Note: the PDK is modified. The flow below ran on ASAP7 with modified .lib files, in which the cells' delays, pin capacitances and power were randomly rescaled. The results are therefore not those of the original ASAP7. The other PDK files (.lef, .gds, wire RC) are unchanged.

`src/rtl/combat_arbiter_pkg.sv`:
```
// Shared encodings, frame lengths and round limits for the combat arbiter.
package combat_arbiter_pkg;

  localparam logic [1:0] PH_IDLE     = 2'd0;
  localparam logic [1:0] PH_STARTUP  = 2'd1;
  localparam logic [1:0] PH_ACTIVE   = 2'd2;
  localparam logic [1:0] PH_RECOVERY = 2'd3;

  localparam logic [1:0] GNT_NONE = 2'b00;
  localparam logic [1:0] GNT_P1   = 2'b01;
  localparam logic [1:0] GNT_P2   = 2'b10;

  localparam int STARTUP_FRAMES  = 5;
  localparam int ACTIVE_FRAMES   = 2;
  localparam int RECOVERY_FRAMES = 8;
  localparam int TICKS_PER_SEC   = 60;
  localparam int TIME_MAX        = 99;

  localparam logic [1:0] HEALTH_MAX   = 2'd3;
  localparam logic [7:0] TIME_MAX_BCD = {4'(TIME_MAX / 10), 4'(TIME_MAX % 10)};

  // Index of the last frame of a phase; the phase ends on the tick that sees it.
  function automatic logic [2:0] last_frame(input logic [1:0] ph);
    case (ph)
      PH_STARTUP:  return 3'(STARTUP_FRAMES - 1);
      PH_ACTIVE:   return 3'(ACTIVE_FRAMES - 1);
      PH_RECOVERY: return 3'(RECOVERY_FRAMES - 1);
      default:     return 3'd0;
    endcase
  endfunction

  function automatic logic [7:0] bcd_inc(input logic [7:0] v);
    if (v[3:0] == 4'd9) return {v[7:4] + 4'd1, 4'd0};
    else                return {v[7:4], v[3:0] + 4'd1};
  endfunction

  function automatic logic [1:0] health_dec(input logic [1:0] h);
    return (h == 2'd0) ? 2'd0 : h - 2'd1;
  endfunction

endpackage

```
`src/rtl/combat_arbiter_timer.sv`:
```
// Round timer: counts frame ticks into BCD seconds, saturating at TIME_MAX.
module round_timer
  import combat_arbiter_pkg::*;
(
  input  logic       clk,
  input  logic       rst_n,
  input  logic       tick,
  input  logic       clear,
  input  logic       freeze,
  output logic [7:0] time_bcd
);

  logic [5:0] sub_cnt;

  always_ff @(posedge clk or negedge rst_n) begin
    if (!rst_n) begin
      sub_cnt  <= '0;
      time_bcd <= '0;
    end else if (clear) begin
      sub_cnt  <= '0;
      time_bcd <= '0;
    end else if (tick && !freeze) begin
      if (sub_cnt == 6'(TICKS_PER_SEC - 1)) begin
        sub_cnt <= '0;
        if (time_bcd != TIME_MAX_BCD) time_bcd <= bcd_inc(time_bcd);
      end else begin
        sub_cnt <= sub_cnt + 6'd1;
      end
    end
  end

endmodule

```
`src/rtl/combat_arbiter.sv`:
```
// Single shared hit resource: round-robin grant, startup/active/recovery
// frame sequencing, damage and round timer.
module combat_arbiter
  import combat_arbiter_pkg::*;
(
  input  logic       clk,
  input  logic       rst_n,
  input  logic       frame_tick,
  input  logic       game_start,
  input  logic       game_over,
  input  logic       p1_atk_req,
  input  logic       p2_atk_req,
  input  logic       p1_block,
  input  logic       p2_block,
  input  logic       in_range,
  output logic [1:0] health1,
  output logic [1:0] health2,
  output logic [7:0] time_counter,
  output logic [1:0] grant,
  output logic [1:0] atk_phase,
  output logic       hit_p1,
  output logic       hit_p2
);

  logic       running;
  logic       pend1;
  logic       pend2;
  logic       prio_p2;
  logic       hit_done;
  logic [2:0] frame_cnt;
  logic       frozen;
  logic       owner_p1;
  logic       owner_p2;
  logic       cand1;
  logic       cand2;
  logic       p1_wins;
  logic       def_block;

  assign frozen    = !running || game_over || (health1 == 2'd0) || (health2 == 2'd0);
  assign owner_p1  = (grant == GNT_P1);
  assign owner_p2  = (grant == GNT_P2);
  assign def_block = owner_p1 ? p2_block : p1_block;

  // The owner never contends, so outside IDLE only the other player can be a candidate.
  always_comb begin
    cand1   = pend1 || (p1_atk_req && !owner_p1);
    cand2   = pend2 || (p2_atk_req && !owner_p2);
    p1_wins = cand1 && (!cand2 || !prio_p2);
  end

  round_timer u_timer (
    .clk      (clk),
    .rst_n    (rst_n),
    .tick     (frame_tick),
    .clear    (game_start),
    .freeze   (frozen),
    .time_bcd (time_counter)
  );

  always_ff @(posedge clk or negedge rst_n) begin
    if (!rst_n) begin
      health1   <= HEALTH_MAX;
      health2   <= HEALTH_MAX;
      grant     <= GNT_NONE;
      atk_phase <= PH_IDLE;
      hit_p1    <= 1'b0;
      hit_p2    <= 1'b0;
      pend1     <= 1'b0;
      pend2     <= 1'b0;
      prio_p2   <= 1'b0;
      hit_done  <= 1'b0;
      frame_cnt <= '0;
      running   <= 1'b0;
    end else begin
      hit_p1 <= 1'b0;
      hit_p2 <= 1'b0;
      if (game_start) begin
        health1   <= HEALTH_MAX;
        health2   <= HEALTH_MAX;
        grant     <= GNT_NONE;
        atk_phase <= PH_IDLE;
        pend1     <= 1'b0;
        pend2     <= 1'b0;
        hit_done  <= 1'b0;
        frame_cnt <= '0;
        running   <= 1'b1;
      end else if (!frozen) begin
        if (atk_phase == PH_IDLE) begin
          if (cand1 || cand2) begin
            atk_phase <= PH_STARTUP;
            frame_cnt <= '0;
            hit_done  <= 1'b0;
            if (p1_wins) begin
              grant   <= GNT_P1;
              pend1   <= 1'b0;
              pend2   <= cand2;
              prio_p2 <= 1'b1;
            end else begin
              grant   <= GNT_P2;
              pend2   <= 1'b0;
              pend1   <= cand1;
              prio_p2 <= 1'b0;
            end
          end
        end else begin
          if (p1_atk_req && !owner_p1) pend1 <= 1'b1;
          if (p2_atk_req && !owner_p2) pend2 <= 1'b1;
          if (frame_tick) begin
            if (atk_phase == PH_ACTIVE && !hit_done && in_range && !def_block) begin
              hit_done <= 1'b1;
              if (owner_p1) begin
                health2 <= health_dec(health2);
                hit_p2  <= 1'b1;
              end else begin
                health1 <= health_dec(health1);
                hit_p1  <= 1'b1;
              end
            end
            if (frame_cnt == last_frame(atk_phase)) begin
              frame_cnt <= '0;
              if (atk_phase == PH_RECOVERY) begin
                // A waiting challenger takes the resource without passing through IDLE.
                if (cand1) begin
                  grant     <= GNT_P1;
                  pend1     <= 1'b0;
                  prio_p2   <= 1'b1;
                  hit_done  <= 1'b0;
                  atk_phase <= PH_STARTUP;
                end else if (cand2) begin
                  grant     <= GNT_P2;
                  pend2     <= 1'b0;
                  prio_p2   <= 1'b0;
                  hit_done  <= 1'b0;
                  atk_phase <= PH_STARTUP;
                end else begin
                  grant     <= GNT_NONE;
                  atk_phase <= PH_IDLE;
                end
              end else begin
                atk_phase <= atk_phase + 2'd1;
              end
            end else begin
              frame_cnt <= frame_cnt + 3'd1;
            end
          end
        end
      end
    end
  end

endmodule

```
`config.mk`:
```
export PLATFORM = asap7
export DESIGN_NAME = combat_arbiter
export DESIGN_NICKNAME = d
export VERILOG_FILES = /design/src/rtl/combat_arbiter_pkg.sv /design/src/rtl/combat_arbiter_timer.sv /design/src/rtl/combat_arbiter.sv
export SDC_FILE = /design/constraint.sdc
export NUM_CORES = 1
export LEC_CHECK = 0
export ABC_AREA = 0
export BUFFER_PORTS_ARGS = -buffer_cell BUFx2_ASAP7_75t_R
export CORE_ASPECT_RATIO = 0.7
export CORE_MARGIN = 1.2
export CORE_UTILIZATION = 59
export CORNER = TC
export CTS_CLUSTER_DIAMETER = 8
export CTS_CLUSTER_SIZE = 14
export DETAILED_ROUTE_END_ITERATION = 8
export HOLD_SLACK_MARGIN = 2.0
export PLACE_DENSITY = 0.82
export SLEW_MARGIN = 25
export SYNTH_ARGS = -nofsm -noshare
export SYNTH_HDL_FRONTEND = slang
export SYNTH_HIERARCHICAL = 1
export SYNTH_MINIMUM_KEEP_SIZE = 0
export SYNTH_SLANG_ARGS = --single-unit
export TC_NLDM_LIB_FILES = /design/modified/asap7sc7p5t_AO_RVT_TT_nldm_211120.lib /design/modified/asap7sc7p5t_INVBUF_RVT_TT_nldm_220122.lib /design/modified/asap7sc7p5t_OA_RVT_TT_nldm_211120.lib /design/modified/asap7sc7p5t_SIMPLE_RVT_TT_nldm_211120.lib /design/modified/asap7sc7p5t_SEQ_RVT_TT_nldm_220123.lib
```
`constraint.sdc`:
```
# times in ps, capacitances in fF
create_clock -name clk -period 320 [get_ports clk]
set_input_delay 32 -clock clk [delete_from_list [all_inputs] [get_ports clk]]
set_output_delay 32 -clock clk [all_outputs]
set_load 2 [all_outputs]
```
`asap7_excerpts/config.mk`:
```
# From asap7/config.mk (excerpt)
# A value set with ?= is a default, which the design's own settings replace.
export DONT_USE_CELLS          = *x1p*_ASAP7* *xp*_ASAP7*
export DONT_USE_CELLS          += SDF* ICG*
export PLACE_DENSITY ?= 0.60
export MIN_ROUTING_LAYER       ?= M2
export MIN_CLK_ROUTING_LAYER   ?= M4
export MAX_ROUTING_LAYER       ?= M7
```
`asap7_excerpts/tech.lef`:
```
# From asap7/lef/asap7_tech_1x_201209.lef (excerpt)
LAYER M1
  TYPE ROUTING ;
  DIRECTION VERTICAL ;
  PITCH 0.036 ;
  WIDTH 0.018 ;
END M1
LAYER M2
  TYPE ROUTING ;
  DIRECTION HORIZONTAL ;
  WIDTH 0.018 ;
  PITCH 0.045 0.036 ;
END M2
LAYER M3
  TYPE ROUTING ;
  DIRECTION VERTICAL ;
  PITCH 0.036 ;
  WIDTH 0.018 ;
END M3
LAYER M4
  TYPE ROUTING ;
  DIRECTION HORIZONTAL ;
  PITCH 0.048 ;
  WIDTH 0.024 ;
END M4
LAYER M5
  TYPE ROUTING ;
  DIRECTION VERTICAL ;
  PITCH 0.048 ;
  WIDTH 0.024 ;
END M5
LAYER M6
  TYPE ROUTING ;
  DIRECTION HORIZONTAL ;
  PITCH 0.064 ;
  WIDTH 0.032 ;
END M6
LAYER M7
  TYPE ROUTING ;
  DIRECTION VERTICAL ;
  PITCH 0.064 ;
  WIDTH 0.032 ;
  TYPE ROUTING ;
  DIRECTION VERTICAL ;
END M7
# From asap7/lef/asap7sc7p5t_28_R_1x_220121a.lef (excerpt)
SITE asap7sc7p5t
  CLASS CORE ;
  SIZE 0.054 BY 0.270 ;
END asap7sc7p5t
```
`asap7_excerpts/setRC.tcl`:
```
# From asap7/setRC.tcl (excerpt)
# Resistance in kohm and capacitance in fF, per um of wire. Final timing uses extracted values instead.
set_layer_rc -layer M2 -resistance 4.62311E-02 -capacitance 1.84542E-01
set_layer_rc -layer M3 -resistance 3.63251E-02 -capacitance 1.53955E-01
set_layer_rc -layer M4 -resistance 2.03083E-02 -capacitance 1.89434E-01
set_layer_rc -layer M5 -resistance 1.93005E-02 -capacitance 1.71593E-01
set_layer_rc -layer M6 -resistance 1.18619E-02 -capacitance 1.76146E-01
set_layer_rc -layer M7 -resistance 1.25311E-02 -capacitance 1.47030E-01
set_wire_rc -signal -resistance 3.23151E-02 -capacitance 1.73323E-01
set_wire_rc -clock -resistance 5.13971E-02 -capacitance 1.44549E-01
```
`asap7_excerpts/modified/cells.lib`:
```
/* modified .lib (not the original values) */
/* Excerpt of the modified library that the flow read. It holds, for a selection of cell families,
   the type with the most instances after synthesis (run 1). It also covers part of the worst setup
   path after synthesis (run 1). Some of that path's arcs have their delay table, with only the
   index points near the path's slews and loads. The other tables are samples, cut to their first
   index points. Units and nominal conditions, the same in each file, are given once. Everything
   else is left out. */
/* /design/modified/asap7sc7p5t_AO_RVT_TT_nldm_211120.lib (modified) */
library (asap7sc7p5t_AO_RVT_TT_nldm_211120) {
  delay_model : table_lookup;
  capacitive_load_unit (1,ff);
  leakage_power_unit : "1pW";
  time_unit : "1ps";
  voltage_unit : "1V";
  nom_voltage : 0.7;
  lu_table_template (delay_template_7x7_x1) {
    variable_1 : input_net_transition;
    variable_2 : total_output_net_capacitance;
  }
  power_lut_template (power_template_7x7_x1) {
    variable_1 : input_transition_time;
    variable_2 : total_output_net_capacitance;
  }
  cell (AO21x1_ASAP7_75t_R) {
    area : 0.08748;
    leakage_power () {
      value : 188.066;
    }
    pin (Y) {
      direction : output;
      function : "(A1 * A2) + (B)";
      max_capacitance : 46.08;
      timing () {
        related_pin : "A1";
        timing_sense : positive_unate;
        timing_type : combinational;
        cell_fall (delay_template_7x7_x1) {
          index_1 ("10, 20");
          index_2 ("0.72, 1.44, 2.88");
          values ( \
            "14.1829, 16.2208, 19.7509", \
            "16.3663, 18.3963, 21.9285" \
          );
        }
      }
      internal_power () {
        related_pin : "B";
        when : "(!A1 * !A2)";
        rise_power (power_template_7x7_x1) {
          index_1 ("5, 10, 20");
          index_2 ("0.72, 1.44, 2.88");
          values ( \
            "0.138469, 0.144023, 0.14857", \
            "0.132769, 0.13801, 0.142724", \
            "0.127185, 0.131602, 0.137551" \
          );
        }
      }
    }
    pin (A1) {
      direction : input;
      capacitance : 0.405898;
    }
    pin (A2) {
      direction : input;
      capacitance : 0.416115;
    }
    pin (B) {
      direction : input;
      capacitance : 0.416638;
    }
  }
}
/* /design/modified/asap7sc7p5t_INVBUF_RVT_TT_nldm_220122.lib (modified) */
library (asap7sc7p5t_INVBUF_RVT_TT_nldm_211120) {
  lu_table_template (delay_template_7x7_x1) {
    variable_1 : input_net_transition;
    variable_2 : total_output_net_capacitance;
  }
  cell (BUFx2_ASAP7_75t_R) {
    area : 0.0729;
    leakage_power () {
      value : 203.275;
    }
    pin (Y) {
      direction : output;
      function : "A";
      max_capacitance : 92.16;
    }
    pin (A) {
      direction : input;
      capacitance : 0.438109;
    }
  }
  cell (BUFx6f_ASAP7_75t_R) {
    area : 0.1458;
    pin (Y) {
      direction : output;
      function : "A";
      max_capacitance : 184.32;
      timing () {
        related_pin : "A";
        timing_sense : positive_unate;
        timing_type : combinational;
        cell_fall (delay_template_7x7_x1) {
          index_1 ("5, 10");
          index_2 ("2.88, 5.76");
          values ( \
            "11.8918, 13.5782", \
            "13.2644, 14.9521" \
          );
        }
      }
    }
    pin (A) {
      direction : input;
      capacitance : 0.986353;
    }
  }
  cell (INVx1_ASAP7_75t_R) {
    area : 0.04374;
    leakage_power () {
      value : 58.8326;
    }
    pin (Y) {
      direction : output;
      function : "!A";
      max_capacitance : 46.08;
      timing () {
        related_pin : "A";
        timing_sense : negative_unate;
        timing_type : combinational;
        cell_rise (delay_template_7x7_x1) {
          index_1 ("20, 40");
          index_2 ("0.72, 1.44");
          values ( \
            "8.57897, 11.2988", \
            "11.6105, 15.317" \
          );
        }
      }
    }
    pin (A) {
      direction : input;
      capacitance : 0.669522;
    }
  }
}
/* /design/modified/asap7sc7p5t_OA_RVT_TT_nldm_211120.lib (modified) */
library (asap7sc7p5t_OA_RVT_TT_nldm_211120) {
  lu_table_template (delay_template_7x7_x1) {
    variable_1 : input_net_transition;
    variable_2 : total_output_net_capacitance;
  }
  power_lut_template (power_template_7x7_x1) {
    variable_1 : input_transition_time;
    variable_2 : total_output_net_capacitance;
  }
  cell (OA21x2_ASAP7_75t_R) {
    area : 0.10206;
    leakage_power () {
      value : 248.951;
    }
    pin (Y) {
      direction : output;
      function : "(A1 * B) + (A2 * B)";
      max_capacitance : 92.16;
      timing () {
        related_pin : "A1";
        timing_sense : positive_unate;
        timing_type : combinational;
        cell_rise (delay_template_7x7_x1) {
          index_1 ("5, 10, 20");
          index_2 ("1.44, 2.88, 5.76");
          values ( \
            "17.459, 20.5115, 25.8098", \
            "18.7178, 21.7683, 27.06", \
            "21.4578, 24.462, 29.763" \
          );
        }
      }
      internal_power () {
        related_pin : "B";
        when : "(!A1 * A2)";
        rise_power (power_template_7x7_x1) {
          index_1 ("5, 10, 20");
          index_2 ("1.44, 2.88, 5.76");
          values ( \
            "0.202526, 0.212313, 0.222242", \
            "0.198208, 0.2077, 0.217883", \
            "0.193329, 0.197723, 0.208783" \
          );
        }
      }
    }
    pin (A1) {
      direction : input;
      capacitance : 0.593512;
    }
    pin (A2) {
      direction : input;
      capacitance : 0.625833;
    }
    pin (B) {
      direction : input;
      capacitance : 0.61274;
    }
  }
}
/* /design/modified/asap7sc7p5t_SIMPLE_RVT_TT_nldm_211120.lib (modified) */
library (asap7sc7p5t_SIMPLE_RVT_TT_nldm_211120) {
  lu_table_template (delay_template_7x7_x1) {
    variable_1 : input_net_transition;
    variable_2 : total_output_net_capacitance;
  }
  cell (AND2x2_ASAP7_75t_R) {
    area : 0.08748;
    leakage_power () {
      value : 235.164;
    }
    pin (Y) {
      direction : output;
      function : "(A * B)";
      max_capacitance : 92.16;
    }
    pin (A) {
      direction : input;
      capacitance : 0.381828;
    }
    pin (B) {
      direction : input;
      capacitance : 0.415794;
    }
  }
  cell (AND3x1_ASAP7_75t_R) {
    area : 0.08748;
    pin (Y) {
      direction : output;
      function : "(A * B * C)";
      max_capacitance : 46.08;
      timing () {
        related_pin : "B";
        timing_sense : positive_unate;
        timing_type : combinational;
        cell_rise (delay_template_7x7_x1) {
          index_1 ("5, 10");
          index_2 ("2.88, 5.76");
          values ( \
            "23.5531, 31.9372", \
            "24.3472, 32.7441" \
          );
        }
      }
    }
    pin (A) {
      direction : input;
      capacitance : 0.465906;
    }
    pin (B) {
      direction : input;
      capacitance : 0.436882;
    }
    pin (C) {
      direction : input;
      capacitance : 0.436309;
    }
  }
  cell (NAND2x1_ASAP7_75t_R) {
    area : 0.08748;
    leakage_power () {
      value : 90.3231;
    }
    pin (Y) {
      direction : output;
      function : "(!A) + (!B)";
      max_capacitance : 46.08;
      timing () {
        related_pin : "A";
        timing_sense : negative_unate;
        timing_type : combinational;
        cell_rise (delay_template_7x7_x1) {
          index_1 ("5, 10");
          index_2 ("0.72, 1.44, 2.88");
          values ( \
            "8.50922, 10.9399, 15.6807", \
            "9.91585, 12.4263, 17.1513" \
          );
        }
      }
    }
    pin (A) {
      direction : input;
      capacitance : 1.00008;
    }
    pin (B) {
      direction : input;
      capacitance : 1.00023;
    }
  }
  cell (NOR2x1_ASAP7_75t_R) {
    area : 0.08748;
    leakage_power () {
      value : 81.2422;
    }
    pin (Y) {
      direction : output;
      function : "(!A * !B)";
      max_capacitance : 46.08;
      timing () {
        related_pin : "A";
        timing_sense : negative_unate;
        timing_type : combinational;
        cell_rise (delay_template_7x7_x1) {
          index_1 ("5, 10");
          index_2 ("0.72, 1.44, 2.88");
          values ( \
            "6.64724, 8.65669, 12.6153", \
            "7.72415, 9.74946, 13.7287" \
          );
        }
      }
    }
    pin (A) {
      direction : input;
      capacitance : 0.831129;
    }
    pin (B) {
      direction : input;
      capacitance : 0.844259;
    }
  }
  cell (OR4x1_ASAP7_75t_R) {
    area : 0.10206;
    leakage_power () {
      value : 87.0504;
    }
    pin (Y) {
      direction : output;
      function : "(A) + (B) + (C) + (D)";
      max_capacitance : 46.08;
      timing () {
        related_pin : "C";
        timing_sense : positive_unate;
        timing_type : combinational;
        cell_fall (delay_template_7x7_x1) {
          index_1 ("10, 20, 40");
          index_2 ("0.72, 1.44, 2.88");
          values ( \
            "38.8732, 43.1474, 50.0846", \
            "40.9959, 45.2861, 52.2044", \
            "45.0471, 49.3235, 56.2306" \
          );
        }
      }
    }
    pin (A) {
      direction : input;
      capacitance : 0.643869;
    }
    pin (B) {
      direction : input;
      capacitance : 0.596003;
    }
    pin (C) {
      direction : input;
      capacitance : 0.591599;
    }
    pin (D) {
      direction : input;
      capacitance : 0.612611;
    }
  }
  cell (TIEHIx1_ASAP7_75t_R) {
    area : 0.04374;
    leakage_power () {
      value : 1.44677;
    }
    pin (H) {
      direction : output;
      function : "1";
    }
  }
  cell (XNOR2x2_ASAP7_75t_R) {
    area : 0.16038;
    leakage_power () {
      value : 435.228;
    }
    pin (Y) {
      direction : output;
      function : "(A * B) + (!A * !B)";
      max_capacitance : 92.16;
      timing () {
        related_pin : "A";
        timing_sense : positive_unate;
        timing_type : combinational;
        when : "B";
        cell_rise (delay_template_7x7_x1) {
          index_1 ("5, 10");
          index_2 ("1.44, 2.88, 5.76");
          values ( \
            "12.9596, 15.1467, 18.9027", \
            "13.6429, 15.8297, 19.5864" \
          );
        }
      }
    }
    pin (A) {
      direction : input;
      capacitance : 0.729491;
    }
    pin (B) {
      direction : input;
      capacitance : 0.705261;
    }
  }
}
/* /design/modified/asap7sc7p5t_SEQ_RVT_TT_nldm_220123.lib (modified) */
library (asap7sc7p5t_SEQ_RVT_TT_nldm_220123) {
  lu_table_template (delay_template_7x7) {
    variable_1 : input_net_transition;
    variable_2 : total_output_net_capacitance;
  }
  power_lut_template (passive_power_template_7x1) {
    variable_1 : input_transition_time;
  }
  cell (DFFASRHQNx1_ASAP7_75t_R) {
    area : 0.37908;
    leakage_power () {
      value : 444.375;
    }
    pin (QN) {
      direction : output;
      function : "IQN";
      max_capacitance : 46.08;
      timing () {
        related_pin : "CLK";
        timing_sense : non_unate;
        timing_type : rising_edge;
        cell_fall (delay_template_7x7) {
          index_1 ("5, 10");
          index_2 ("1.44, 2.88");
          values ( \
            "54.0637, 62.511", \
            "55.6678, 64.1192" \
          );
        }
      }
    }
    pin (CLK) {
      direction : input;
      capacitance : 0.453641;
      internal_power () {
        when : "(!D * !RESETN * !SETN * !QN)";
        rise_power (passive_power_template_7x1) {
          index_1 ("5, 10, 20");
          values ( \
            "0.427222, 0.422573, 0.414765" \
          );
        }
      }
    }
    pin (D) {
      direction : input;
      capacitance : 0.550445;
    }
    pin (RESETN) {
      direction : input;
      capacitance : 0.724994;
    }
    pin (SETN) {
      direction : input;
      capacitance : 1.05786;
    }
    ff (IQN,IQNN) {
      clear : "!SETN";
      clocked_on : "CLK";
      next_state : "!D";
      preset : "!RESETN";
    }
  }
}
```
Results with the modified .lib:
[Yosys cells after proc, flatten, opt, wreduce, memory -nomap -nowiden]
Cells that the tools add are included.
Storage, ports and cells
  bits in registers: 32
  input bits: 10
  output and inout bits: 18
  word-level logic and storage cells: 190
Cells by class
  add/sub/neg operators: 7
  eq/ne operators: 14
  multiplexer cells: 104
  bitwise logic cells: 2
  reductions and logical operators: 48
Operators by type and width (number)
  two-way mux 2 bit: 31
  two-way mux 1 bit: 54
  two-way mux 8 bit: 5
  two-way mux 3 bit: 10
  nonzero test 2 bit: 10
  two-way mux 6 bit: 3
  AND reduction 5 bit: 3
  nonzero test 3 bit: 4
  case mux 3 bit (3 select lines): 1
  adder 4 x 1 -> 4 bit (second input constant): 2
  logical NOT 1 bit: 8
  inequality test 8 bit (second input constant): 1
  AND reduction 4 bit: 2
  logical AND 1 bit: 7
  logical OR 1 bit: 7
  AND reduction 7 bit: 1
  adder 6 x 1 -> 6 bit (second input constant): 1
  == test 2 bit (second input constant): 3
  == test 6 bit (second input constant): 1
  logical NOT 2 bit: 3
  inequality test 2 bit (second input constant): 3
  AND reduction 3 bit: 2
  == test 2 x 1 -> 1 bit (second input constant): 2
  == test 4 bit (second input constant): 1
  other kinds (8): 10

[Longest topological paths before layout]
Gate-level depths: netlist (run 1).
  word-level depth: 13
  mapped depth: 9

[Modules after synthesis]
Netlist (run 1), hierarchy kept.
Modules (own cells, without submodules)
  combat_arbiter: times used 1, cells each 144, area each 18.079 µm²
  round_timer: times used 1, cells each 97, area each 12.743 µm²

[Least setup slack after synthesis (run 1)]
No wires, ideal clock.
  kind: flip-flop to flip-flop
  from: register running
  to: register u_timer.time_bcd[2]
  library setup time: 6.6 ps
  data arrival time: 238.4 ps
  slack: 75.0 ps
  cell stages (with the launch flop): 10
  path buffers: 1
  path through: DFFASRHQNx1 -> OR2x2 -> AOI221x1 -> INVx1 -> INVx1 -> AND3x1 -> AOI21x1 -> OR4x1 -> AO21x1 -> BUFx6f
Between the ends
  longest elaborated chain between the ends: 8
RTL lines
  start: declaration: line combat_arbiter.sv:25  | logic running;
  start signal: assignment: line combat_arbiter.sv:73  | running <= 1'b0;
  start signal: assignment: line combat_arbiter.sv:86  | running <= 1'b1;
  logical NOT 1 bit: line combat_arbiter.sv:39  | assign frozen = !running || game_over || (health1 == 2'd0) || (health2 == 2'd0);
  logical OR 1 bit (3 in a row): line combat_arbiter.sv:39
  via frozen: line combat_arbiter.sv:31  | logic frozen;
  logical NOT 1 bit: line combat_arbiter_timer.sv:22  | end else if (tick && !freeze) begin
  logical AND 1 bit: line combat_arbiter_timer.sv:22
  nonzero test 2 bit (no line)
  AND reduction 3 bit (no line)
  end signal: assignment: line combat_arbiter_timer.sv:25  | if (time_bcd != TIME_MAX_BCD) time_bcd <= bcd_inc(time_bcd);
  end: declaration: line combat_arbiter_timer.sv:10  | output logic [7:0] time_bcd
The timed path passes the listed nets, and every way through them passes these cells.
A chain may end at the register's enable or synchronous reset.

[Worst setup path after layout (run 1)]
  from: register running
  to: register u_timer.time_bcd[0]
The elaborated chain is that of the path after synthesis.

[Cells and area after synthesis (run 1), for the excerpt's cell types]
Cells by type
  DFFASRHQNx1: number 32, area of all instances 12.131 µm²
  INVx1: number 31, area of all instances 1.356 µm²
  AO21x1: number 23, area of all instances 2.012 µm²
  OA21x2: number 19, area of all instances 1.939 µm²
  BUFx2: number 13, area of all instances 0.948 µm²
  NAND2x1: number 12, area of all instances 1.050 µm²
  AND2x2: number 11, area of all instances 0.962 µm²
  AND3x1: number 11, area of all instances 0.962 µm²
  NOR2x1: number 11, area of all instances 0.962 µm²
  OR4x1: number 9, area of all instances 0.919 µm²
  BUFx6f: number 2, area of all instances 0.292 µm²
  TIEHIx1: number 2, area of all instances 0.087 µm²
  XNOR2x2: number 1, area of all instances 0.160 µm²
  types not in the excerpt (19): number 64, area of all instances 7.042 µm²
  total: number 241, area of all instances 30.822 µm²

[Slew, load and delay along the worst setup path after synthesis (run 1)]
No wires, ideal clock.
Launch
  kind: flip-flop to flip-flop
  clock arrival at the launching flip-flop: 0.0 ps
Arc by arc
  DFFASRHQNx1: pins CLK to QN, edge in and out rise to fall, input transition 0.0 ps, fanout 2, load 1.51 fF, cell delay 52.9 ps, arrival at the output 52.9 ps
  OR2x2: pins A to Y, edge in and out fall to fall, input transition 26.3 ps, fanout 1, load 0.63 fF, cell delay 28.1 ps, arrival at the output 81.0 ps
  AOI221x1: pins C to Y, edge in and out fall to rise, input transition 9.2 ps, fanout 7, load 3.59 fF, cell delay 20.4 ps, arrival at the output 101.4 ps
  INVx1: pins A to Y, edge in and out rise to fall, input transition 38.5 ps, fanout 5, load 3.42 fF, cell delay 19.3 ps, arrival at the output 120.7 ps
  INVx1: pins A to Y, edge in and out fall to rise, input transition 22.7 ps, fanout 1, load 0.44 fF, cell delay 7.9 ps, arrival at the output 128.6 ps
  AND3x1: pins B to Y, edge in and out rise to rise, input transition 8.3 ps, fanout 6, load 3.31 fF, cell delay 25.3 ps, arrival at the output 153.9 ps
  AOI21x1: pins A1 to Y, edge in and out rise to fall, input transition 24.4 ps, fanout 6, load 3.58 fF, cell delay 15.1 ps, arrival at the output 169.0 ps
  OR4x1: pins C to Y, edge in and out fall to fall, input transition 19.9 ps, fanout 2, load 0.87 fF, cell delay 41.8 ps, arrival at the output 210.9 ps
  AO21x1: pins A1 to Y, edge in and out fall to fall, input transition 16.1 ps, fanout 1, load 0.99 fF, cell delay 16.3 ps, arrival at the output 227.1 ps
  BUFx6f: pins A to Y, edge in and out fall to fall, input transition 7.8 ps, fanout 1, load 0.55 fF, cell delay 11.3 ps, arrival at the output 238.4 ps
At the end point
  data arrival time: 238.4 ps
  data required time: 313.4 ps
  slack: 75.0 ps

Results with the modified .lib:
==> out/results.md, run 1 <==
| Step | Quantity | Value |
| --- | --- | --- |
| clocking | CTS tree | built |
| yosys | Share of Yosys cell area claimed by the top area cell type | 0.394 |
| clocking | CTS Root Cell | BUFx2_ASAP7_75t_R |
| yosys | #FFs+latches synth | 32 |
| clocking | Post-cts resize count | 0 |
| setup path | Slowest stage cell on the critical path | DFFASRHQNx1_ASAP7_75t_R |
| global route | Maximum number of pins on one net before global-route repair | 33 |
| yosys | Number of unique standard cell types used by synthesis | 32 |
| flow run | # Max-Cap Violations | 0 |
| final layout | Synthesis-to-finish area growth | 11.8% |
| setup path | Maximum single-stage delay on the critical path | 61 ps |
| die | Initial core utilization | 0.633 |
| setup path | Nature of the critical path startpoint | register |
| placed design | Routability Congestion | 0.593 |
| routing | Routed vias | 2,352 |
| sta | Portion of the clock cycle consumed by the worst path in the final layout | 0.812 |
| setup path | Cells traversed along the worst timing path | OR2x2, AOI221x1, INVx1, INVx1, AND3x1, AOI21x1, OR4x1, NAND2x1 |
| routing | Number of DRC markers in iteration 0 | 71 |
| final layout | Number of nets at the end of the flow | 299 |
| die | Chip Height | 8.45 um |
| placed design | HPWL after DPL | 459 um |
| setup path | Cell mode on critical path | INVx1_ASAP7_75t_R |
| routing | Count of TritonRoute iterations in the first routing pass | 3 |
| clocking | Clock insertion delay at the later pin of the skew report | 37 ps |
| placed design | Area of placed instances | 33.8 sq um |
| sta | F_max | 3.85 GHz |
| global route | Global-route wire length before repair | 951 um |
| routing | Total wire length | 589 um |
| routing | Final ANT Viol Nets | 0 |
| sta | Setup TNS after final layout | 0 ps |
| clocking | CTS clk-pin slew, worst paths | 23 ps |
| sta | Post-layout minimum cycle time | 260 ps |
| setup path | Class of the most critical setup path | register to register |
| final layout | Antenna diode instance count | 0 |
| sta | RSZ-0062 raised after global routing | false |
| final layout | Proportion of layout cells with a drive suffix above 1 | 0.300 |
| routing | M2 wire length | 236 um |
| final layout | Final design area excluding fillers | 34.5 sq um |
| power and ir drop | Power per Cell Area | 12,500 nW/um^2 |
| setup path | Arrival time of the worst setup path | 281 ps |
| yosys | Number of instances in the synthesized netlist | 241 |
| yosys | Avg Cell Area, Syn | 0.128 sq um |
| routing | M4 Routed Length | 83 um |
| die | Io pins | 28 |
| clocking | H-tree depth | 2 |
| yosys | Share of flip-flops with an asynchronous set or reset | 1.00 |
| clocking | CTS Buf Count | 5 |
| yosys | Dominant cell by count in the synthesized netlist | DFFASRHQNx1_ASAP7_75t_R |
| die | X dimension of the die | 11.0 um |
| setup path | Family with the most delay on the worst path | simple AND/OR/NAND/NOR gates |
| clocking | Clock tree buffer depth | 2 |
| placed design | IO buf count | 27 |
| sta | Post-route clock skew | 3.19 ps |
| yosys | Synth Warn # | 33 |
| sta | Normalized max-slew margin | 0.637 |
| sta | Final hold vios | 0 |
| routing | Wire length per cell after detailed routing | 1.77 um |
| yosys | Main flop type after synthesis | DFFASRHQNx1_ASAP7_75t_R |
| clocking | CTS sink cnt | 32 |
| setup path | Required time of the worst setup path | 341 ps |
| yosys | Register area share after synthesis | 0.394 |
| setup path | Critical path fanouts, max | 7 |
| sta | Count of pins over their slew limit | 0 |
| sta | Final setup violation count | 0 |
| routing | Routed wl M3 | 255 um |
| clocking | Setup repair bufs after CTS | 0 |
| die | Number of core rows | 21 |
| sta | Slew at the pin closest to its max-slew limit | 116 ps |
| global route | Vias in the first global route | 2,000 |
| global route | Congestion Overflow GR | 0 |
| power and ir drop | Static leakage power | 0.0354 uW |
| yosys | Library cell with the largest summed area after synthesis | DFFASRHQNx1_ASAP7_75t_R |
| routing | Via density per instance | 7.08 |
| yosys | Top cells by count, synth | DFFASRHQNx1_ASAP7_75t_R, INVx1_ASAP7_75t_R, AO21x1_ASAP7_75t_R |
| yosys | Largest cells by area after synthesis | DFFASRHQNx1_ASAP7_75t_R, AO21x1_ASAP7_75t_R, OA21x2_ASAP7_75t_R |
| yosys | Synth Cell Area | 30.8 sq um |
| clocking | Cts hold-fix bufs | 0 |
| power and ir drop | Maximum vdd ir drop | 2.96 mV |
| status | Status | finished, final reports clean |
| routing | Drt drc | 0 |
| global route | Total track usage | 0.0798 |
| setup path | Buffers & Inverters on Critical Path | 2 |
| setup path | Critical Path End Type | register |
| die | Placeable core area | 48.7 sq um |
| die | Die Area | 93.2 sq um |
| worst hold path | Path category of the worst min-delay check | primary input to asynchronous set/reset pin |
==> power breakdown <==
part	total, uW	switching, uW	internal [uW]
sequential	176	16.3	160
combinational	181	90.2	90.6
clock	72.5	39.8	32.7
==> cell families (layout without fill, tap and decap cells) <==
| kind of cell | Yosys count | in the layout | share of synthesized area |
|---|---|---|---|
| AOI/OAI and AO/OA | 66 | 66 | 0.227 |
| xor gates and xnor gates | 2 | 2 | 0.0104 |
| buffers and inverters | 57 | 76 | 0.118 |
| DFF | 32 | 32 | 0.394 |
| other | 2 | 32 | 0.00284 |
| and+or+nand+nor | 82 | 82 | 0.249 |
==> placed cells by master (no fill, tap or decap) <==
| cell type | Yosys | layout |
|---|---|---|
| XNOR2x2_ASAP7_75t_R | 1 | 1 |
| INVx1_ASAP7_75t_R | 31 | 31 |
| OR3x1_ASAP7_75t_R | 7 | 7 |
| AO31x2_ASAP7_75t_R | 1 | 1 |
| NAND2x1_ASAP7_75t_R | 12 | 12 |
| AOI221x1_ASAP7_75t_R | 1 | 1 |
| AO32x1_ASAP7_75t_R | 1 | 1 |
| TIEHIx1_ASAP7_75t_R | 2 | 32 |
| AO21x1_ASAP7_75t_R | 23 | 23 |
| BUFx3_ASAP7_75t_R | 3 | 3 |
| BUFx2_ASAP7_75t_R | 13 | 32 |
| OR4x1_ASAP7_75t_R | 9 | 9 |
| XOR2x2_ASAP7_75t_R | 1 | 1 |
| OAI21x1_ASAP7_75t_R | 13 | 13 |
| OR5x1_ASAP7_75t_R | 3 | 3 |
| AND4x1_ASAP7_75t_R | 10 | 10 |
| NAND3x1_ASAP7_75t_R | 1 | 1 |
| INVx2_ASAP7_75t_R | 5 | 7 |
| INVx3_ASAP7_75t_R | 1 | 1 |
| DFFASRHQNx1_ASAP7_75t_R | 32 | 32 |
| OA21x2_ASAP7_75t_R | 19 | 19 |
| AND2x2_ASAP7_75t_R | 11 | 11 |
| AO221x1_ASAP7_75t_R | 1 | 1 |
| AOI21x1_ASAP7_75t_R | 3 | 3 |
| BUFx6f_ASAP7_75t_R | 2 | 1 |
| OA211x2_ASAP7_75t_R | 4 | 4 |
| NOR2x1_ASAP7_75t_R | 11 | 11 |
| INVx8_ASAP7_75t_R | 1 | 1 |
| OR2x2_ASAP7_75t_R | 5 | 5 |
| AND5x1_ASAP7_75t_R | 2 | 2 |
| AND3x1_ASAP7_75t_R | 11 | 11 |
==> area by class of cell <==
cell class | instances | area (sq um)
Clock buffer | 6 | 0.510
Clock inverter | 2 | 0.117
Fill cell | 274 | 14.2
Inverter | 38 | 1.87
Multi-Input combinational cell | 150 | 15.0
Sequential cell | 32 | 12.1
Tap cell | 42 | 1.22
Tie cell | 32 | 1.40
Timing Repair Buffer | 30 | 2.23
==> per-stage QoR <==
step                hold WS (ps)  total power, uW  utilization  cells  setup slack [ps]
floorplan                   7.20              344            -    271              75.0
global placement            49.4              358        0.695    324              72.6
detailed placement          50.0              359        0.695    324              66.0
CTS                         7.01              429        0.708    332              62.4
global route                6.92              443        0.708    332              50.8
finish                      3.33              429        0.708    332              60.2
==> registers in the layout, indices dropped and copies added (netlist names), 2 cells and up <==
name and cells:
atk_phase 2, frame_cnt 3, grant 2, health1 2, health2 2, u_timer/sub_cnt 6
u_timer/time_bcd 8
==> per-layer routing <==
metal	track usage	share of wire	vias to the layer above
M7	0	0	-
M6	0	0	0
M5	0.0201	0.024	0
M4	0.0227	0.14	22
M3	0.134	0.43	197
M2	0.216	0.40	1257
M1	-	-	876
==> worst paths after layout <==
check / start / endpoint / slack [ps] / depth (start not counted)
max: running / u_timer/time_bcd[0] / 60 / 8
min: rst_n / atk_phase[1] / 3 / 1
max reg2reg: running / u_timer/time_bcd[0] / 60 / 8
min reg2reg: running / running / 49 / 1
max in group asynchronous: rst_n / health1[0] / 256 / 1
min in group clk: p1_block / hit_p1 / 26 / 4
Power figures use the tool's default switching activity.
==> run 2, diff against run 1 <==
--- a/config.mk
+++ b/config.mk
@@ -9,13 +9,13 @@
 export BUFFER_PORTS_ARGS = -buffer_cell BUFx2_ASAP7_75t_R
 export CORE_ASPECT_RATIO = 0.7
 export CORE_MARGIN = 1.2
-export CORE_UTILIZATION = 59
+export CORE_UTILIZATION = 53
 export CORNER = TC
 export CTS_CLUSTER_DIAMETER = 8
 export CTS_CLUSTER_SIZE = 14
 export DETAILED_ROUTE_END_ITERATION = 8
 export HOLD_SLACK_MARGIN = 2.0
-export PLACE_DENSITY = 0.82
+export PLACE_DENSITY = 0.78
 export SLEW_MARGIN = 25
 export SYNTH_ARGS = -nofsm -noshare
 export SYNTH_HDL_FRONTEND = slang
==> constraint.sdc (replaced) <==
# times in ps, capacitances in fF
create_clock -name clk -period 220 [get_ports clk]
set_input_delay 22 -clock clk [delete_from_list [all_inputs] [get_ports clk]]
set_output_delay 22 -clock clk [all_outputs]
set_load 2 [all_outputs]
Results with the modified .lib:
==> run 2 against run 1 <==
Net effect:
- final cell count grew 14%
- critical path type unchanged
- total power grew 65%
- clock-buffer cell count is the same
- fmax grew 13%
- non-clock buffer count grew 43
- global-route usage shrank 0.31 points
- largest cell class unchanged
- the run now ends with setup timing unresolved
- clock skew grew 1.2 ps
- routed wire length grew 7.0%
- cell area grew 13%
==> out/results.md, run 2 (synthesis results as in run 1) <==
| Step | Quantity | Value |
| --- | --- | --- |
| power and ir drop | Maximum vdd ir drop | 6.78 mV |
| final layout | Number of nets at the end of the flow | 342 |
| final layout | Synthesis-to-finish area growth | 26.2% |
| final layout | Final design area excluding fillers | 38.9 sq um |
| final layout | Proportion of layout cells with a drive suffix above 1 | 0.399 |
| flow run | # Max-Cap Violations | 0 |
| global route | Total track usage | 0.0767 |
| final layout | Most frequent cells in the layout | BUFx3_ASAP7_75t_R, BUFx2_ASAP7_75t_R, DFFASRHQNx1_ASAP7_75t_R, TIEHIx1_ASAP7_75t_R, INVx1_ASAP7_75t_R |
| global route | Vias in the first global route | 2,140 |
| setup path | Family with the most delay on the worst path | simple AND/OR/NAND/NOR gates |
| die | Number of core rows | 23 |
| setup path | Class of the most critical setup path | register to register |
| status | Status | finished, violations left |
| sta | RSZ-0062 raised after global routing | true |
| clocking | Clock tree buffer depth | 2 |
| die | Placeable core area | 56.3 sq um |
| clocking | CTS tree | built |
| sta | Setup TNS after final layout | -23.7 ps |
| clocking | CTS Buf Count | 5 |
| routing | Count of TritonRoute iterations in the first routing pass | 3 |
| die | Initial core utilization | 0.547 |
| worst hold path | Path category of the worst min-delay check | primary input to asynchronous set/reset pin |
| global route | Maximum number of pins on one net before global-route repair | 33 |
| power and ir drop | Power per Cell Area | 18,300 nW/um^2 |
| sta | Post-route clock skew | 4.35 ps |
| sta | PnR worst setup slack | -10.5 ps |
| setup path | Cell mode on critical path | OR3x1_ASAP7_75t_R |
| die | X dimension of the die | 11.5 um |
| sta | Final setup violation count | 7 |
| power and ir drop | Static leakage power | 0.0461 uW |
| sta | F_max | 4.34 GHz |
| global route | Congestion Overflow GR | 0 |
| setup path | Required time of the worst setup path | 253 ps |
| setup path | Slowest stage cell on the critical path | DFFASRHQNx1_ASAP7_75t_R |
| global route | Global-route wire length before repair | 1000 um |
| die | Chip Height | 8.78 um |
| routing | Drt drc | 0 |
| clocking | CTS sink cnt | 32 |
| routing | Routed vias | 2,507 |
| final layout | Util after Layout | 0.690 |
| placed design | Routability Congestion | 0.557 |
| final layout | Register containing the most flip-flops in the final layout | u_timer/time_bcd |
| routing | Via density per instance | 6.61 |
| setup path | Nature of the critical path startpoint | register |
| routing | Wire length per cell after detailed routing | 1.66 um |
| sta | Final hold vios | 0 |
| final layout | Antenna diode instance count | 0 |
| placed design | IO buf count | 27 |
| sta | Slew at the pin closest to its max-slew limit | 114 ps |
| die | Die Area | 101 sq um |
| sta | Portion of the clock cycle consumed by the worst path in the final layout | 1.05 |
| placed design | Area of placed instances | 37.0 sq um |
| routing | Number of DRC markers in iteration 0 | 53 |
| clocking | Clock insertion delay at the later pin of the skew report | 37 ps |
| sta | Normalized max-slew margin | 0.645 |
| setup path | Cells traversed along the worst timing path | OR2x2, AOI221x1, INVx2, OA21x2, OR3x1, OR3x1, AND3x1 |
| clocking | CTS Root Cell | BUFx2_ASAP7_75t_R |
| final layout | Number of flip-flops under the largest register name | 8 |
| die | Io pins | 28 |
| setup path | Critical path fanouts, max | 4 |
| routing | Total wire length | 630 um |
| setup path | Arrival time of the worst setup path | 263 ps |
| final layout | Largest registers | u_timer/time_bcd: 8 flops, u_timer/sub_cnt: 6 flops, frame_cnt: 3 flops |
| status | Violated checks | setup timing |
| sta | Count of pins over their slew limit | 0 |
| sta | Post-layout minimum cycle time | 230 ps |
| clocking | CTS clk-pin slew, worst paths | 25 ps |
| routing | Final ANT Viol Nets | 0 |
| setup path | Critical Path End Type | register |
| clocking | H-tree depth | 2 |
| setup path | Maximum single-stage delay on the critical path | 58 ps |
| sta | Hold Slack | 5.72 ps |
| final layout | Most common library cell in the layout ignoring fill and taps | BUFx3_ASAP7_75t_R |
| setup path | Buffers & Inverters on Critical Path | 1 |
| placed design | HPWL after DPL | 484 um |
## run 2: cell count changes in the layout (fill, tap and decap cells not counted)
cell	previous run	this run
AND2x2_ASAP7_75t_R	11	10
AND2x4_ASAP7_75t_R	0	1
AND3x1_ASAP7_75t_R	11	10
AND3x4_ASAP7_75t_R	0	1
AND5x1_ASAP7_75t_R	2	1
AND5x2_ASAP7_75t_R	0	1
BUFx2_ASAP7_75t_R	32	33
BUFx3_ASAP7_75t_R	3	41
BUFx4_ASAP7_75t_R	0	1
BUFx6f_ASAP7_75t_R	1	4
INVx1_ASAP7_75t_R	31	30
INVx3_ASAP7_75t_R	1	2
## run 2: stage by stage
stage          instances  total power (uW)  setup WS (ps)
3_5_place_dp         359               583          -6.07
6_report             379               710          -10.5
2_1_floorplan        271               499          -13.0
3_3_place_gp         359               581           1.28
4_1_cts              372               692          -6.28
5_1_grt              379               732          -13.4
## run 2: worst reg2reg max path: stages, from the launching register on
cell	delay [ps]
DFFASRHQNx1_ASAP7_75t_R	58
OR2x2_ASAP7_75t_R	28
AOI221x1_ASAP7_75t_R	18
INVx2_ASAP7_75t_R	11
OA21x2_ASAP7_75t_R	21
OR3x1_ASAP7_75t_R	41
OR3x1_ASAP7_75t_R	36
AND3x1_ASAP7_75t_R	13
## run 2: report_power, final
group	switching, uW	internal, uW	leakage [uW]
Combinational	152	208	0.0375
Clock	58.9	43.8	0.000833
Sequential	14.1	232	0.00773
## run 2: final timing paths
check / start / to / slack [ps] / depth (start not counted)
max reg2reg: running / u_timer/sub_cnt[5] / -10 / 7
max in group asynchronous: rst_n / health1[0] / 159 / 2
min: rst_n / u_timer/time_bcd[7] / 6 / 2
min reg2reg: running / running / 58 / 2
max: running / u_timer/sub_cnt[5] / -10 / 7
min in group clk: game_start / u_timer/time_bcd[2] / 12 / 3
## run 2: timing repair
action,in CTS,in global routing
hold buffers,1,0
setup buffers,4,7
hold endpoints to repair,28,0
resized for setup,0,2
pin swaps,3,13
endpoints found under the setup margin,11,17
## run 2: cell type report
type,count,area (sq um)
Clock buffer,6,0.467
Clock inverter,2,0.131
Fill cell,309,17.5
Inverter,38,1.88
Multi-Input combinational cell,150,15.3
Sequential cell,32,12.1
Tap cell,46,1.34
Tie cell,32,1.40
Timing Repair Buffer,73,6.21
## run 2: per-layer routing
layer,routed length [um],vias up,GRT usage
M1,-,962,-
M5,16,0,0.0179
M6,0,0,0
M3,275,188,0.138
M2,255,1335,0.195
M7,0,-,0
M4,82,22,0.0243
==> run 3, diff against run 2 <==
--- a/config.mk
+++ b/config.mk
@@ -9,13 +9,13 @@
 export BUFFER_PORTS_ARGS = -buffer_cell BUFx2_ASAP7_75t_R
 export CORE_ASPECT_RATIO = 0.7
 export CORE_MARGIN = 1.2
-export CORE_UTILIZATION = 53
+export CORE_UTILIZATION = 45
 export CORNER = TC
 export CTS_CLUSTER_DIAMETER = 8
 export CTS_CLUSTER_SIZE = 14
 export DETAILED_ROUTE_END_ITERATION = 8
 export HOLD_SLACK_MARGIN = 2.0
-export PLACE_DENSITY = 0.78
+export PLACE_DENSITY = 0.67
 export SLEW_MARGIN = 25
 export SYNTH_ARGS = -nofsm -noshare
 export SYNTH_HDL_FRONTEND = slang
Results with the modified .lib:
==> run 3 against run 2 <==
Net effect:
- critical endpoint is now hit_done
- worst setup slack better by 3.9 ps
- sequential cell count unchanged
- largest power group unchanged
- clock-buffer cell count unchanged
- highest routed layer unchanged
- sequential power about the same
- sequential share of layout area down 0.95 points
- total power up 3.0%
- the run still ends with setup timing unresolved
- worst hold slack better by 1.1 ps
==> out/results.md, run 3 (synthesis results as in run 1) <==
| Step | Quantity | Value |
| --- | --- | --- |
| status | Status | finished, violations left |
| status | Violated checks | setup timing |
| clocking | CTS sink cnt | 32 |
| setup path | Reg-to-reg slack, setup | -7 ps |
| setup path | Launch point of the worst reg-to-reg path | grant[1] |
| power and ir drop | Combinational cell fraction of total power | 0.521 |
| clocking | Clock insertion delay at the later pin of the skew report | 37 ps |
| sta | Normalized max-slew margin | 0.650 |
| routing | Drt drc | 0 |
| placed design | HPWL after DPL | 498 um |
| final layout | Most frequent cells in the layout | BUFx3_ASAP7_75t_R, BUFx2_ASAP7_75t_R, DFFASRHQNx1_ASAP7_75t_R, TIEHIx1_ASAP7_75t_R, INVx1_ASAP7_75t_R |
| clocking | CTS Buf Count | 5 |
| power and ir drop | Cell-internal power | 500 uW |
| routing | Number of DRC markers in iteration 0 | 63 |
| setup path | Arrival time of the worst setup path | 260 ps |
| routing | Count of TritonRoute iterations in the first routing pass | 3 |
| final layout | Filler Cell Count | 355 |
| final layout | Number of nets at the end of the flow | 349 |
| routing | Wire length per cell after detailed routing | 1.68 um |
| die | Io pins | 28 |
| setup path | Cell mode on critical path | OA21x2_ASAP7_75t_R |
| routing | Via density per instance | 6.53 |
| global route | Total track usage | 0.0689 |
| clocking | H-tree depth | 2 |
| sta | Portion of the clock cycle consumed by the worst path in the final layout | 1.03 |
| final layout | Most common library cell in the layout ignoring fill and taps | BUFx3_ASAP7_75t_R |
| power and ir drop | Portion of total power attributed to the clock network | 0.141 |
| final layout | Proportion of layout cells with a drive suffix above 1 | 0.424 |
| setup path | Critical Path End Type | register |
| final layout | Number of flip-flops under the largest register name | 8 |
| clocking | CTS tree | built |
| global route | Vias in the first global route | 2,135 |
| die | Number of core rows | 25 |
| sta | Post-layout minimum cycle time | 227 ps |
| clocking | CTS Root Cell | BUFx2_ASAP7_75t_R |
| global route | Congestion Overflow GR | 0 |
| setup path | Class of the most critical setup path | register to register |
| die | Chip Height | 9.32 um |
| power and ir drop | Overall power after layout | 731 uW |
| sta | Setup TNS after final layout | -12.2 ps |
| power and ir drop | Maximum vdd ir drop | 5.51 mV |
| setup path | Maximum single-stage delay on the critical path | 55 ps |
| final layout | Largest registers | u_timer/time_bcd: 8 flops, u_timer/sub_cnt: 6 flops, frame_cnt: 3 flops |
| final layout | Area occupied by multi-input gates | 15.6 sq um |
| routing | Routed vias | 2,546 |
| die | Placeable core area | 66.3 sq um |
| die | Initial core utilization | 0.465 |
| global route | Global-route wire length before repair | 1020 um |
| sta | Slew at the pin closest to its max-slew limit | 112 ps |
| sta | PnR worst setup slack | -6.60 ps |
| sta | F_max | 4.41 GHz |
| sta | Final setup violation count | 4 |
| power and ir drop | Sequential group share of total power | 0.338 |
| setup path | Critical R2R Capture | hit_done |
| routing | Final ANT Viol Nets | 0 |
| flow run | # Max-Cap Violations | 0 |
| routing | Total wire length | 655 um |
| final layout | Antenna diode instance count | 0 |
| worst hold path | Path category of the worst min-delay check | primary input to asynchronous set/reset pin |
| setup path | Nature of the critical path startpoint | register |
| power and ir drop | Power per Cell Area | 18,200 nW/um^2 |
| setup path | Reg2Reg Depth | 8 |
| sta | Final hold vios | 0 |
| setup path | Cells traversed along the worst timing path | BUFx6f, INVx8, OR4x1, BUFx3, OA21x2, OA21x2, OA211x2, OA21x2 |
| final layout | Synthesis-to-finish area growth | 30.1% |
| die | X dimension of the die | 12.3 um |
| sta | Hold Slack | 6.85 ps |
| die | Die Area | 115 sq um |
| setup path | Critical path fanouts, max | 3 |
| sta | RSZ-0062 raised after global routing | true |
| clocking | Clock tree buffer depth | 2 |
| setup path | Slowest stage cell on the critical path | DFFASRHQNx1_ASAP7_75t_R |
| placed design | IO buf count | 27 |
| clocking | CTS clk-pin slew, worst paths | 25 ps |
| power and ir drop | Net switching fraction of the power | 0.317 |
| power and ir drop | Switch Pwr | 231 uW |
| final layout | Area used by sequential logic in the layout | 12.1 sq um |
| final layout | Register containing the most flip-flops in the final layout | u_timer/time_bcd |
| setup path | Required time of the worst setup path | 253 ps |
| global route | Maximum number of pins on one net before global-route repair | 33 |
| placed design | Routability Congestion | 0.536 |
| sta | Count of pins over their slew limit | 0 |
| power and ir drop | Static leakage power | 0.0491 uW |
| sta | Post-route clock skew | 4.20 ps |
-- run 3: final cells by class --
class                           instances  area share
Clock buffer                            6      0.0116
Tap cell                               50      0.0364
Multi-Input combinational cell        150       0.388
Clock inverter                          2     0.00327
Timing Repair Buffer                   80       0.176
Inverter                               38      0.0473
Tie cell                               32      0.0349
Sequential cell                        32       0.302
-- run 3: worst max-delay path by stage --
stage / start / end / slack [ps]
3_5_place_dp: running / u_timer/sub_cnt[5] / -2
4_1_cts: running / u_timer/sub_cnt[5] / -3
3_3_place_gp: running / u_timer/sub_cnt[5] / 2
5_1_grt: running / u_timer/sub_cnt[5] / -10
2_1_floorplan: running / u_timer/time_bcd[2] / -13
6_report: grant[1] / hit_done / -7
-- run 3: power groups by stage --
stage	Clock (uW)	Sequential (uW)	Combinational [uW]
after CTS	106	247	345
after global routing	111	248	395
after floorplan	0	252	247
after global placement	0	253	336
final	103	247	381
after detailed placement	0	253	337
-- run 3: worst max-delay path, delay by kind of cell (launching register included) --
| family | cells | cell delay (ps) |
|---|---|---|
| compound gates | 4 | 91 |
| simple gates | 1 | 40 |
| flops | 1 | 55 |
| buf+inv | 3 | 37 |
-- run 3: repair_timing --
| action | in CTS | in global routing |
|---|---|---|
| endpoints found under the hold margin | 28 | 0 |
| pin swaps | 10 | 22 |
| endpoints found under the setup margin | 7 | 18 |
| setup buffers | 3 | 13 |
| hold buffers | 1 | 0 |
| gates resized for setup | 1 | 11 |
-- run 3: layer usage --
metal | track usage | wire [um] | up-vias
M1 | - | - | 976
M2 | 0.185 | 278 | 1381
M3 | 0.119 | 290 | 171
M4 | 0.0209 | 74 | 18
M5 | 0.0131 | 12 | 0
M6 | 0 | 0 | 0
M7 | 0 | 0 | -
-- run 3: stage by stage --
stage	std cells	area (sq um)	setup WS [ps]	utilization
detailed placement	366	37.4	-1.66	0.564
finish	390	40.1	-6.60	0.605
global route	390	40.1	-10.2	0.605
floorplan	271	32.2	-13.0	-
CTS	378	38.4	-2.95	0.579
global placement	366	37.4	1.56	0.564
